### src/rtl/pipe_ifid_reg_pkg.sv
// Shared CPU pipeline definitions: datapath width, bubble instruction and IF/ID warm-up states.
package pipe_ifid_reg_pkg;

    localparam int          DEF_WIDTH   = 32;
    localparam logic [31:0] NOP_INS_DEF = 32'h0000_0000;

    typedef enum logic {
        ST_WARM = 1'b0,
        ST_RUN  = 1'b1
    } ifid_state_e;

endpackage

### src/rtl/pipe_perf_cnt.sv
// Free-running wrap counter; increments by one on each cycle inc_i is high, 1-cycle update.
// No backpressure; wraps to zero after the all-ones value.
module pipe_perf_cnt #(
    parameter int CNT_W = 16
) (
    input  logic             clk_i,
    input  logic             rst_ni,
    input  logic             inc_i,
    output logic [CNT_W-1:0] cnt_o
);

    logic [CNT_W-1:0] cnt_q;
    logic [CNT_W-1:0] cnt_d;

    assign cnt_d = inc_i ? cnt_q + CNT_W'(1) : cnt_q;

    always_ff @(posedge clk_i or negedge rst_ni) begin
        if (!rst_ni) begin
            cnt_q <= '0;
        end else begin
            cnt_q <= cnt_d;
        end
    end

    assign cnt_o = cnt_q;

endmodule

### src/rtl/pipe_ifid_reg.sv
// IF/ID pipeline register: 1-cycle latency, holds on wpcir=0, squashes on flush, bubbles when imem not ready.
// A one-edge warm-up state absorbs the PC register's duplicate fetch of address 0 after reset.
module pipe_ifid_reg
    import pipe_ifid_reg_pkg::*;
#(
    parameter int               WIDTH   = DEF_WIDTH,
    parameter int               CNT_W   = 16,
    parameter logic [WIDTH-1:0] NOP_INS = WIDTH'(NOP_INS_DEF)
) (
    input  logic             clock,
    input  logic             resetn,
    input  logic [WIDTH-1:0] pc,
    input  logic [WIDTH-1:0] pc4,
    input  logic [WIDTH-1:0] ins,
    input  logic             ivalid,
    input  logic             wpcir,
    input  logic             flush,
    output logic [WIDTH-1:0] dpc,
    output logic [WIDTH-1:0] dpc4,
    output logic [WIDTH-1:0] dins,
    output logic             dvalid,
    output logic             fstall,
    output logic [CNT_W-1:0] cnt_fetch,
    output logic [CNT_W-1:0] cnt_bubble,
    output logic [CNT_W-1:0] cnt_stall
);

    ifid_state_e      state_q, state_d;
    logic [WIDTH-1:0] dpc_q, dpc_d;
    logic [WIDTH-1:0] dpc4_q, dpc4_d;
    logic [WIDTH-1:0] dins_q, dins_d;
    logic             dvalid_q, dvalid_d;
    logic             inc_fetch, inc_bubble, inc_stall;

    always_comb begin
        state_d    = ST_RUN;
        dpc_d      = dpc_q;
        dpc4_d     = dpc4_q;
        dins_d     = dins_q;
        dvalid_d   = dvalid_q;
        inc_fetch  = 1'b0;
        inc_bubble = 1'b0;
        inc_stall  = 1'b0;
        if (state_q == ST_RUN) begin
            // Priority: flush beats stall, stall beats imem-not-ready.
            if (flush) begin
                dins_d     = NOP_INS;
                dvalid_d   = 1'b0;
                inc_bubble = 1'b1;
            end else if (!wpcir) begin
                inc_stall  = 1'b1;
            end else if (!ivalid) begin
                dins_d     = NOP_INS;
                dvalid_d   = 1'b0;
                inc_bubble = 1'b1;
            end else begin
                dpc_d      = pc;
                dpc4_d     = pc4;
                dins_d     = ins;
                dvalid_d   = 1'b1;
                inc_fetch  = 1'b1;
            end
        end
    end

    always_ff @(posedge clock or negedge resetn) begin
        if (!resetn) begin
            state_q  <= ST_WARM;
            dpc_q    <= '0;
            dpc4_q   <= '0;
            dins_q   <= NOP_INS;
            dvalid_q <= 1'b0;
        end else begin
            state_q  <= state_d;
            dpc_q    <= dpc_d;
            dpc4_q   <= dpc4_d;
            dins_q   <= dins_d;
            dvalid_q <= dvalid_d;
        end
    end

    assign dpc    = dpc_q;
    assign dpc4   = dpc4_q;
    assign dins   = dins_q;
    assign dvalid = dvalid_q;
    assign fstall = (state_q == ST_RUN) && !ivalid;

    pipe_perf_cnt #(.CNT_W(CNT_W)) u_cnt_fetch (
        .clk_i  (clock),
        .rst_ni (resetn),
        .inc_i  (inc_fetch),
        .cnt_o  (cnt_fetch)
    );

    pipe_perf_cnt #(.CNT_W(CNT_W)) u_cnt_bubble (
        .clk_i  (clock),
        .rst_ni (resetn),
        .inc_i  (inc_bubble),
        .cnt_o  (cnt_bubble)
    );

    pipe_perf_cnt #(.CNT_W(CNT_W)) u_cnt_stall (
        .clk_i  (clock),
        .rst_ni (resetn),
        .inc_i  (inc_stall),
        .cnt_o  (cnt_stall)
    );

endmodule

### config.mk
export PLATFORM = asap7
export DESIGN_NAME = pipe_ifid_reg
export DESIGN_NICKNAME = d
export VERILOG_FILES = /design/src/rtl/pipe_ifid_reg_pkg.sv /design/src/rtl/pipe_perf_cnt.sv /design/src/rtl/pipe_ifid_reg.sv
export SDC_FILE = /design/constraint.sdc
export NUM_CORES = 1
export LEC_CHECK = 0
export BUFFER_PORTS_ARGS = -buffer_cell BUFx2_ASAP7_75t_R
export CAP_MARGIN = 20
export CELL_PAD_IN_SITES_DETAIL_PLACEMENT = 1
export CELL_PAD_IN_SITES_GLOBAL_PLACEMENT = 1
export CORE_ASPECT_RATIO = 2
export CORE_MARGIN = 1.5
export CORE_UTILIZATION = 40
export CORNER = BC
export CTS_BUF_LIST = BUFx4_ASAP7_75t_R BUFx8_ASAP7_75t_R
export DETAILED_ROUTE_END_ITERATION = 16
export HOLD_SLACK_MARGIN = 15.0
export PLACE_DENSITY = 0.8
export SLEW_MARGIN = 20
export SYNTH_ARGS = -nofsm -noshare
export SYNTH_HDL_FRONTEND = slang
export SYNTH_HIERARCHICAL = 1
export SYNTH_MINIMUM_KEEP_SIZE = 0
export SYNTH_SLANG_ARGS = --single-unit
### constraint.sdc
# times in ps, capacitances in fF
create_clock -name clock -period 318 [get_ports clock]
set_input_delay 0 -clock clock [delete_from_list [all_inputs] [get_ports clock]]
set_output_delay 0 -clock clock [all_outputs]
set_load 1 [all_outputs]
# --- Yosys cells after proc, flatten, opt, wreduce, memory -nomap -nowiden ---
# Cells that the tools add are included.
word_totals:
  reg_bits: 146
  latchBits: 0
  mem_bits_rw: 0
  romBits: 0
  inputBits: 101
  out_inout_bits: 146
  wordCells: 33
  n_memories: 0
op_classes:
  n_addsub: 3
  mul: 0
  div_mod_pow: 0
  order_cmp: 0
  n_eq_ne: 0
  n_shift: 0
  mux: 16
  bitwise: 1
  n_reduce_logical: 5
op_table:
  columns: ["op", "n"]
  rows:
  - ["$mux 32", 3]
  - ["$add 16x1->16 const B", 3]
  - ["$mux 1", 13]
  - ["$reduce_and 4->1", 1]
  - ["$reduce_and 2->1", 1]
  - ["$reduce_bool 2->1", 1]
  - ["$logic_and 1x1->1", 1]
  - ["$logic_not 1->1", 1]
  - ["$not 1->1", 1]

# --- Logic depth before layout (Yosys ltp) ---
# Gate-level depths: netlist (run 1).
logic_depth:
  ltp_word: 4
  ltp_mapped: 9
  ltp_nobuf: 7

# --- Modules after synthesis ---
# Netlist (run 1), hierarchy kept.
by_module_without_submodules:
  columns: ["module", "instances", "cells_per_inst", "area_each_um2", "seq_area_each_um2"]
  rows:
  - ["pipe_ifid_reg", 1, 408, 63.540, 37.150]
  - ["pipe_perf_cnt", 3, 70, 11.212, 6.065]

# --- Worst setup path before layout (run 1) ---
# OpenSTA, ideal clock, no wires.
synth_timing:
  path_kind: "reg-to-reg"
  start: "register state_q"
  end: "register u_cnt_fetch.cnt_q[15], in the netlist u_cnt_fetch/cnt_o[15]"
  setup_ps: 14.7
  arrival_ps: 223.7
  required_ps: 303.3
  slack_ps: 79.6
  path_stages_with_launch: 9
  path_buffers: 2
  period_less_slack_ps: 238.4
  path_cell_list: "DFFASRHQNx1 OR4x1 BUFx6f INVx8 BUFx12f INVx1 OR5x1 OR3x1 XNOR2x2"
synth_via:
  elab_chain_len: 1
synth_rtl:
  columns: ["element", "line", "text"]
  rows:
  - ["start: declaration", "pipe_ifid_reg.sv:28", "ifid_state_e state_q, state_d;"]
  - ["start signal: assignment", "pipe_ifid_reg.sv:74", "state_q <= state_d;"]
  - ["$mux 1", "pipe_ifid_reg.sv:44", "if (state_q == ST_RUN) begin"]
  - ["via inc_fetch", "pipe_ifid_reg.sv:33", "logic inc_fetch, inc_bubble, inc_stall;"]
  - ["end signal: assignment", "pipe_perf_cnt.sv:21", "cnt_q <= cnt_d;"]
  - ["end: declaration", "pipe_perf_cnt.sv:12", "logic [CNT_W-1:0] cnt_q;"]
# The timed path passes the listed nets, and every way through them passes these cells.
# A chain may end at the register's enable or synchronous reset.

# --- Final worst setup path (run 1) ---
layout_timing:
  start: "register state_q"
  end: "register u_cnt_fetch.cnt_q[15], in the netlist u_cnt_fetch/cnt_o[15]"
layout_via:
  elab_chain_len: 1
layout_rtl:
  columns: ["element", "line"]
  rows:
  - ["$mux 1", "pipe_ifid_reg.sv:44"]
# Every way passes these cells.

==> metrics.md, run 1 <==
| Metric | Value |
|---|---|
| Status | complete, no violations |
| IO buf count | between 200 and 250 |
| Die Ht | 25.0 um |
| Initial drt markers | a little under 200 |
| Clk_skew | between 3 and 4 ps |
| PD cells | roughly 13000 mW/mm^2 |
| Synth unique cells | 24 |
| Post-cts resize count | 0 |
| RSZ-0062 raised after global routing | no |
| Synthesis-to-finish area growth | 62.4% |
| DRT Pass-1 Iters | 4 |
| Vias | about 10000 |
| Worst Hold Class | in -> reg |
| Total CTS buffers | 17 |
| Horiz. Die Dim | around 14 um |
| DR WL/cell | 2.82 um |
| Seq/Total Area, Yosys | between 50% and 60% |
| P_leak | between 0.07 and 0.08 uW |
| Vias in the first global route | about 8900 |
| Worst path max stage delay | 58 ps |
| Warning count from the yosys run | 35 |
| Final Hold Fails | 0 |
| Largest net degree at the start of global routing | 65 |
| Final HPWL DP | about 2 mm |
| Largest area contributor in the netlist | DFFASRHQNx1 |
| Worst-Skew Late Latency | 51 ps |
| Synth top area share | a little under three fifths |
| GP Congestion | roughly 0.55 |
| Measured slew at the worst slew-check pin | between 200 and 250 ps |
| Antenna cell count | 0 |
| Hold WS | around 16 ps |
| Vias per cell | between 6 and 7 |
| CP delay by family, top | simple AND/OR/NAND/NOR gates |
| Final min period | approximately 270 ps |
| Worst path arrival time | 302 ps |
| F_max | about 3700 MHz |
| Sw Pwr | about 680 uW |
| Slowest stage cell on the critical path | DFFASRHQNx1 |
| First-pass GRT wire length | roughly 5.2 mm |
| Max-cap violations | 0 |
| Placement Cell Area | roughly 120 sq um |
| Initial core utilization | about two fifths |
| Rows | around 80 |
| Setup Viol. Count Final | 0 |
| Worst path cell trace | OR4x1 -> INVx8 -> INVx1 -> OR5x1 -> OR3x1 -> XNOR2x2 |
| Layout net count | between 1500 and 2000 |
| Final Cell Area | between 150 and 200 sq um |
| WL final | 4.46 mm |
| Switching share of power | between 30% and 40% |
| Remaining global-route overflow | 0 |
| Tcrit/Tclk final | 84.3% |
| GRT Util Overall | between 10% and 20% |
| CP bufs+invs | 2 |
| Max IR drop VDD | approximately 0.0067 V |
| Max-slew violations | 0 |
| Power Internal | roughly 1300 uW |
| Reg power frac | between 30 and 40% |
| Core Area | 240 sq um |
| Clk sinks | about 150 |
| Longest Clk Path Bufs | 2 |
| Setup tns final | 0 ps |
| H-tree depth | 4 |
| Antenna-violating nets left | 0 |
| Commonest cells after routing, fill and taps aside | BUFx2, INVx1, TIEHIx1, DFFASRHQNx1, AO21x1 |
| Clk root buf | BUFx8 |
| Worst-path fanout max | 37 |
| Cells after Synth | 618 |
| Avg Inst Size Synth | about 0.16 sq um |
| I/O pin total | approximately 250 |
| Worst EP required | between 300 and 400 ps |
| Slew headroom | 32.1% |
| Commonest non-fill, non-tap cell in the layout | BUFx2 |
| CTS tree | done |
| Share of layout cells above drive strength 1 | between 50% and 60% |
| Clock network fraction of design power | roughly 29% |
| Synth area leaders | DFFASRHQNx1, AND5x1, INVx1 |
| Clock slew at reported path FFs | about 13 ps |
| Die area | ~350 sq um |
| Register area | around 55 sq um |
| Critical Path Start Type | flip-flop |
| Filler cells | 1974 |
| Synthesized flop and latch total | around 150 |
| Area of the multi-input gates | roughly 31 sq um |
| CP Capture Type | flip-flop |
| Synthesized area | 97.2 sq um |
| Crit path kind | reg -> reg |
| DRC Markers | 0 |
| Comb power frac | 33.9% |
[registers in the layout, indices dropped and copies added (netlist names)]
signal	flops
dvalid	1
u_cnt_fetch/cnt_o	16
state_q	1
dpc	32
u_cnt_bubble/cnt_o	16
dpc4	32
u_cnt_stall/cnt_o	16
dins	32
[logic make-up (layout without fill, tap and decap cells)]
family / after synthesis / count (layout) / synth area share (%)
buf+inv: 193 / 851 / 10.6
flops: 146 / 146 / 57.0
simple gates: 128 / 128 / 13.9
compound gates: 105 / 105 / 11.4
xor+xnor: 42 / 42 / 6.98
other cells: 4 / 147 / 0.180
[area by class of cell]
class,count,area share [%]
Clock inverter,10,0.462
Inverter,154,4.34
Tap cell,162,2.99
Sequential cell,146,35.1
Tie cell,147,4.08
Clock buffer,20,2.22
Multi-Input combinational cell,275,19.9
Timing Repair Buffer,667,30.9
[synth_stat cells (all sizes together)]
| cell type | n |
|---|---|
| INV | 154 |
| DFFASRHQN | 146 |
| AO21 | 69 |
| AND5 | 63 |
| XNOR2 | 42 |
| BUF | 39 |
| AO22 | 32 |
| OR3 | 19 |
| OR4 | 13 |
| OR5 | 10 |
| OR2 | 9 |
| AND2 | 7 |
| NOR2 | 7 |
| TIEHI | 4 |
| OAI21 | 3 |
| OA21 | 1 |
[worst register-to-register path: stages, from the launching register on]
cell         delay, ps
DFFASRHQNx1         58
OR4x1               48
INVx8               20
INVx1               33
OR5x1               47
OR3x1               26
XNOR2x2             22
[power groups by stage]
stage / sequential, uW / combinational [uW] / clock (uW)
4_1_cts: 746 / 593 / 567
3_5_place_dp: 757 / 510 / 0
5_1_grt: 761 / 710 / 596
6_report: 756 / 684 / 578
2_1_floorplan: 747 / 308 / 0
3_3_place_gp: 754 / 506 / 0
[worst paths after layout]
check                      slack (ps)             startpoint  cells after the start                    end
setup / recovery                   50                state_q                      6  u_cnt_fetch/cnt_o[15]
hold / removal                     16                 pc4[3]                      6                dpc4[3]
setup reg to reg                   50                state_q                      6  u_cnt_fetch/cnt_o[15]
hold reg to reg                    46  u_cnt_stall/cnt_o[13]                      2  u_cnt_stall/cnt_o[13]
max in group asynchronous         232                 resetn                      5   u_cnt_fetch/cnt_o[8]
min in group asynchronous          21                 resetn                      6                dins[0]
[what timing repair did]
item                      CTS  global route
hold endpoints to repair  155            67
setup buffers               0             0
hold buffers              237           175
[per-stage QoR]
stage | setup slack (ps) | std cells | power, uW | util [%]
floorplan | 79.6 | 761 | 1050 | -
global placement | 66.9 | 1139 | 1260 | 51.5
detailed placement | 63.2 | 1139 | 1270 | 51.5
CTS | 60.6 | 1406 | 1910 | 60.5
global route | 46.5 | 1581 | 2070 | 65.8
finish | 50.0 | 1581 | 2020 | 65.8
[metal layers]
layer  up-vias  routed length [um]  GRT usage (%)
M7           -                   0              0
M4         220                 637           6.66
M5           2                 309           4.66
M6           0                   0              0
M3        1127                2330           27.0
M1        3496                   -              -
M2        5610                1180           20.8
No activity file was read; power rests on OpenSTA's default activity.
==> run 2, diff against run 1 <==
- clock period: 318 -> 255 ps (I/O delays scaled with it)
==> run 2 against run 1 <==
Maximum frequency rose by 18%. First-iteration DRC count rose by 16%. Worst hold slack worse by 3.8 ps. Total power grew 26%. Flip-flop and latch count unchanged. Sequential power up 25%. Die area unchanged. Utilization is 0.44 points higher.
==> metrics.md, run 2 (synthesis gave the netlist of run 1 again) <==
| Metric | Value |
|---|---|
| Status | complete, no violations |
| R2R cell count | 4 (-2) |
| Placement Cell Area | 124 sq um (+0.31%) |
| Worst path max stage delay | 43 ps (-15 ps) |
| Die area | 351 sq um (unchanged) |
| Final Hold Fails | 0 (unchanged) |
| Sw Pwr | 843 uW (+24%) |
| Worst path cell trace | OR4x1 -> BUFx3 -> AO21x1 -> BUFx2 |
| RSZ-0062 raised after global routing | no |
| Setup Viol. Count Final | 0 (unchanged) |
| Crit path kind | reg -> reg |
| Filler cells | 2019 (+2.3%) |
| F_max | 4420 MHz (+18%) |
| DRT Pass-1 Iters | 4 (unchanged) |
| Commonest non-fill, non-tap cell in the layout | BUFx2 |
| Synthesis-to-finish area growth | 63.5% |
| Max-slew violations | 0 (unchanged) |
| CP delay by family, top | buffers and inverters |
| IO buf count | 246 (unchanged) |
| Layout net count | 1519 (+0.66%) |
| M4 wire length | 571 um (-10%) |
| Switching share of power | 33.3% (-0.34 points) |
| Routed length on M3 | 2.38 mm (+2.1%) |
| Longest Clk Path Bufs | 2 (unchanged) |
| Antenna-violating nets left | 0 (unchanged) |
| Power Internal | 1690 uW (+26%) |
| CTS tree | done |
| Max-cap violations | 0 (unchanged) |
| Clk root buf | BUFx8 |
| Core Area | 240 sq um (unchanged) |
| Initial core utilization | 40.5% (unchanged) |
| DR WL/cell | 2.77 um (-1.8%) |
| Largest net degree at the start of global routing | 65 (unchanged) |
| Clk sinks | 146 (unchanged) |
| PD cells | 16000 mW/mm^2 (+25%) |
| H-tree depth | 4 (unchanged) |
| Initial drt markers | 225 (+16%) |
| Tcrit/Tclk final | 88.8% (+4.5 points) |
| Final min period | 226 ps (-41.7 ps) |
| CP bufs+invs | 2 (unchanged) |
| Worst-path fanout max | 63 (+70%) |
| CP Capture Type | flip-flop |
| Total CTS buffers | 17 (unchanged) |
| Antenna cell count | 0 (unchanged) |
| Reg power frac | 37.2% (-0.3 points) |
| Remaining global-route overflow | 0 (unchanged) |
| Critical Path Start Type | flip-flop |
| Slew headroom | 39.6% (+7.5 points) |
| Horiz. Die Dim | 14.0 um (unchanged) |
| Worst path arrival time | 271 ps (-31 ps) |
| First-pass GRT wire length | 5.13 mm (-2.0%) |
| Wl on M2 | 1.17 mm (-0.85%) |
| GP Congestion | 0.550 (+0.38%) |
| Clock network fraction of design power | 28.9% (+0.3 points) |
| Area of the multi-input gates | 31.4 sq um (unchanged) |
| Worst Setup SP | state_q |
| Clock slew at reported path FFs | 13 ps (about the same) |
| R2r endpoint | dpc[2] |
| Max IR drop VDD | 0.0104 V (+55%) |
| DRC Markers | 0 (unchanged) |
| Commonest cells after routing, fill and taps aside | BUFx2, INVx1, TIEHIx1, DFFASRHQNx1, AO21x1 |
| Final HPWL DP | 2.01 mm (+0.78%) |
| Worst Hold Class | in -> async |
| I/O pin total | 247 (unchanged) |
| R2R Path Start | state_q |
| Post-cts resize count | 0 (unchanged) |
| GRT Util Overall | 11.9% (-0.21 points) |
| Register area | 55.3 sq um (unchanged) |
| Comb power frac | 33.9% (about the same) |
| R2r setup slk | 29 ps (-21 ps) |
| Slowest stage cell on the critical path | BUFx3 |
| Measured slew at the worst slew-check pin | 193 ps (-23.9 ps) |
| Die Ht | 25.0 um (unchanged) |
| Final Cell Area | 159 sq um (+0.67%) |
| Vias in the first global route | 8756 (-1.9%) |
| WL final | 4.41 mm (-1.0%) |
| Clk_skew | 3.25 ps (-0.414 ps) |
| Rows | 81 (unchanged) |
| P_leak | 0.0774 uW (+1.0%) |
| Share of layout cells above drive strength 1 | 55.5% (+0.38 points) |
| Vias | 10400 (-0.51%) |
| Worst-Skew Late Latency | 49 ps (about the same) |
| Vias per cell | 6.53 (-1.3%) |
| Worst EP required | 300 ps (-52 ps) |
| Setup tns final | 0 ps (unchanged) |
==> run 2: cell types whose count changed in the layout (fill, tap and decap cells not counted) <==
cell | before | now
BUFx2 | 657 | 664
BUFx3 | 9 | 10
BUFx4 | 0 | 2
BUFx6f | 1 | 3
INVx2 | 4 | 6
INVx3 | 5 | 2
INVx4 | 1 | 3
INVx5 | 1 | 0
==> run 2: layout make-up <==
| type | count | share of cell area [%] |
|---|---|---|
| multi-input cells | 275 | 19.8 |
| flip-flops and latches | 146 | 34.8 |
| repair buffers | 677 | 31.3 |
| clock inverters | 10 | 0.441 |
| well taps | 162 | 2.97 |
| tie cells | 147 | 4.05 |
| inverters | 154 | 4.31 |
| clock buffers | 22 | 2.33 |
==> run 2: stage by stage <==
stage / hold WS, ps / power (uW) / util, % / instances / setup WS [ps]
global route: 15.8 / 2600 / 66.3 / 1593 / 20.1
CTS: -23.7 / 2390 / 60.7 / 1411 / 36.1
finish: 12.4 / 2540 / 66.3 / 1593 / 28.6
global placement: 15.2 / 1580 / 51.7 / 1142 / 41.0
detailed placement: 14.9 / 1580 / 51.7 / 1142 / 39.0
floorplan: -16.9 / 1320 / - / 761 / 16.6
==> run 2: how the worst max path moves through the flow <==
stage / end / slack, ps / cells after the start
3_5_place_dp: u_cnt_stall/cnt_o[15] / 39 / 7
3_3_place_gp: u_cnt_stall/cnt_o[15] / 41 / 7
2_1_floorplan: u_cnt_fetch/cnt_o[15] / 17 / 8
4_1_cts: u_cnt_stall/cnt_o[15] / 36 / 7
5_1_grt: u_cnt_stall/cnt_o[15] / 20 / 8
6_report: dpc[2] / 29 / 4
==> run 2: routing by layer <==
layer  share of wire [%]  GRT usage (%)  up-vias
M5                   6.6           3.90        0
M4                    13           7.04      212
M2                    27           20.0     5643
M1                     -              -     3519
M6                     0              0        0
M3                    54           27.0     1028
M7                     0              0        -
==> run 2: worst register-to-register path, stage delays in order (launching register included) <==
cell and delay, ps:
DFFASRHQNx1 42, OR4x1 42, BUFx3 44, AO21x1 79
BUFx2 15
==> run 2: power by group through the flow <==
| stage | clock network (uW) | registers (uW) | logic [uW] |
|---|---|---|---|
| after detailed placement | 0 | 943 | 640 |
| after CTS | 720 | 929 | 743 |
| after global placement | 0 | 940 | 636 |
| after floorplan | 0 | 931 | 384 |
| after global routing | 754 | 949 | 893 |
| final | 733 | 942 | 860 |
==> run 2: what timing repair did <==
| item | 4_1_cts | 5_1_grt |
|---|---|---|
| hold buffers | 237 | 182 |
| endpoints found under the hold margin | 145 | 66 |
| setup buffers | 0 | 0 |
==> run 3, diff against run 2 <==
- RECOVER_POWER: not set -> 50
- SKIP_LAST_GASP: not set -> 1
==> run 3 against run 2 <==
Via count down 0.16%. Worst hold slack better by 2.7 ps. Cell count unchanged. Register-to-register slack about the same. Worst setup slack barely moved. Global-route usage did not move. Die area unchanged. Critical path type unchanged. Highest routed layer unchanged.
==> metrics.md, run 3 (synthesis gave the netlist of run 1 again) <==
| Metric | Value |
|---|---|
| Initial drt markers | 262 (+16%) |
| Crit path kind | reg -> reg |
| P_leak | 0.0772 uW (-0.22%) |
| Largest net degree at the start of global routing | 65 (unchanged) |
| WL final | 4.41 mm (unchanged) |
| I/O pin total | 247 (unchanged) |
| Die Ht | 25.0 um (unchanged) |
| Final HPWL DP | 2.01 mm (unchanged) |
| PD cells | 16000 mW/mm^2 (about the same) |
| Clock slew at reported path FFs | 13 ps (about the same) |
| CP Capture Type | flip-flop |
| Initial core utilization | 40.5% (unchanged) |
| CTS tree | done |
| Setup tns final | 0 ps (unchanged) |
| Post-cts resize count | 0 (unchanged) |
| F_max | 4420 MHz (about the same) |
| Max-cap violations | 0 (unchanged) |
| GRT Util Overall | 11.9% (unchanged) |
| Slew headroom | 41.1% (+1.6 points) |
| R2r endpoint | u_cnt_stall/cnt_o[15] |
| R2R cell count | 8 (+4) |
| R2R Path Start | state_q |
| Placement Cell Area | 124 sq um (unchanged) |
| Die area | 351 sq um (unchanged) |
| Worst-Skew Late Latency | 50 ps (about the same) |
| Wl on M2 | 1.17 mm (-0.43%) |
| Antenna cell count | 0 (unchanged) |
| Final Power | 2530 uW (about the same) |
| Final min period | 226 ps (-0.0279 ps) |
| Setup repair bufs after CTS | 0 (unchanged) |
| Horiz. Die Dim | 14.0 um (unchanged) |
| Routed length on M3 | 2.38 mm (unchanged) |
| DRC Markers | 0 (unchanged) |
| IO buf count | 246 (unchanged) |
| GP Congestion | 0.550 (unchanged) |
| Max IR drop VDD | 0.0104 V (about the same) |
| Layout net count | 1519 (unchanged) |
| DRT Pass-1 Iters | 4 (unchanged) |
| M4 wire length | 577 um (+1.1%) |
| H-tree depth | 4 (unchanged) |
| Final Hold Fails | 0 (unchanged) |
| Longest Clk Path Bufs | 2 (unchanged) |
| Worst path arrival time | 261 ps (-9 ps) |
| Max-slew violations | 0 (unchanged) |
| Vias in the first global route | 8756 (unchanged) |
| Core Area | 240 sq um (unchanged) |
| Tcrit/Tclk final | 88.8% (about the same) |
| Share of layout cells above drive strength 1 | 55.5% (unchanged) |
| Clk sinks | 146 (unchanged) |
| Total CTS buffers | 17 (unchanged) |
| R2r setup slk | 29 ps (about the same) |
| Antenna-violating nets left | 0 (unchanged) |
| Worst EP required | 290 ps (-9 ps) |
| Clk_skew | 3.27 ps (+0.0203 ps) |
| Final Cell Area | 159 sq um (about the same) |
| Commonest cells after routing, fill and taps aside | BUFx2, INVx1, TIEHIx1, DFFASRHQNx1, AO21x1 |
| Measured slew at the worst slew-check pin | 188 ps (-5.00 ps) |
| Critical Path Start Type | flip-flop |
| Status | complete, no violations |
| Commonest non-fill, non-tap cell in the layout | BUFx2 |
| Vias | 10400 (-0.16%) |
| First-pass GRT wire length | 5.13 mm (unchanged) |
| Worst-path fanout max | 5 (-92%) |
| Vias per cell | 6.52 (-0.16%) |
| Remaining global-route overflow | 0 (unchanged) |
| Clk root buf | BUFx8 |
| Setup Viol. Count Final | 0 (unchanged) |
| Rows | 81 (unchanged) |
| Synthesis-to-finish area growth | 63.3% (about the same) |
| Worst Hold Class | in -> async |
| DR WL/cell | 2.77 um (unchanged) |
| Hold_buf cts | 237 (unchanged) |
| RSZ-0062 raised after global routing | no |
## run 3: per-stage QoR
| stage | util (%) | instances | hold slack, ps | worst slack (ps) |
|---|---|---|---|---|
| after floorplan | - | 761 | -16.9 | 16.6 |
| after CTS | 60.7 | 1411 | -23.7 | 36.1 |
| after detailed placement | 51.7 | 1142 | 14.9 | 39.0 |
| final | 66.2 | 1593 | 15.1 | 28.7 |
| after global routing | 66.2 | 1593 | 16.0 | 20.1 |
| after global placement | 51.7 | 1142 | 15.2 | 41.0 |
## run 3: how the worst max path moves through the flow
stage / startpoint / to / slack [ps]
global route: state_q / u_cnt_stall/cnt_o[15] / 20
detailed placement: state_q / u_cnt_stall/cnt_o[15] / 39
global placement: state_q / u_cnt_stall/cnt_o[15] / 41
finish: state_q / u_cnt_stall/cnt_o[15] / 29
floorplan: state_q / u_cnt_fetch/cnt_o[15] / 17
CTS: state_q / u_cnt_stall/cnt_o[15] / 36
## run 3: layout make-up
class	instances	area (sq um)
Fill cell	2024	81.0
Timing Repair Buffer	677	49.6
Sequential cell	146	55.3
Tie cell	147	6.43
Inverter	154	6.85
Clock buffer	22	3.70
Clock inverter	10	0.700
Multi-Input combinational cell	275	31.4
Tap cell	162	4.72
## run 3: worst max-delay path: stages, from the launching register on
cell         delay [ps]
DFFASRHQNx1          42
BUFx3                20
OR3x1                20
BUFx2                14
INVx1                10
INVx1                14
OR5x1                45
OR3x1                25
XNOR2x2              21
## run 3: per-layer routing
layer / GRT usage, % / part of all wire, % / vias up
M1: - / - / 3519
M2: 20.0 / 26 / 5646
M3: 27.0 / 54 / 1012
M4: 7.04 / 13 / 208
M5: 3.90 / 6.5 / 0
M6: 0 / 0 / 0
M7: 0 / 0 / -
## run 3: where the power goes
part,leakage (uW),internal (uW),total (uW),switching (uW)
sequential,0.0162,846,943,97.1
combinational,0.0574,458,859,401
clock,0.00365,388,731,344
total,0.0772,1690,2530,842
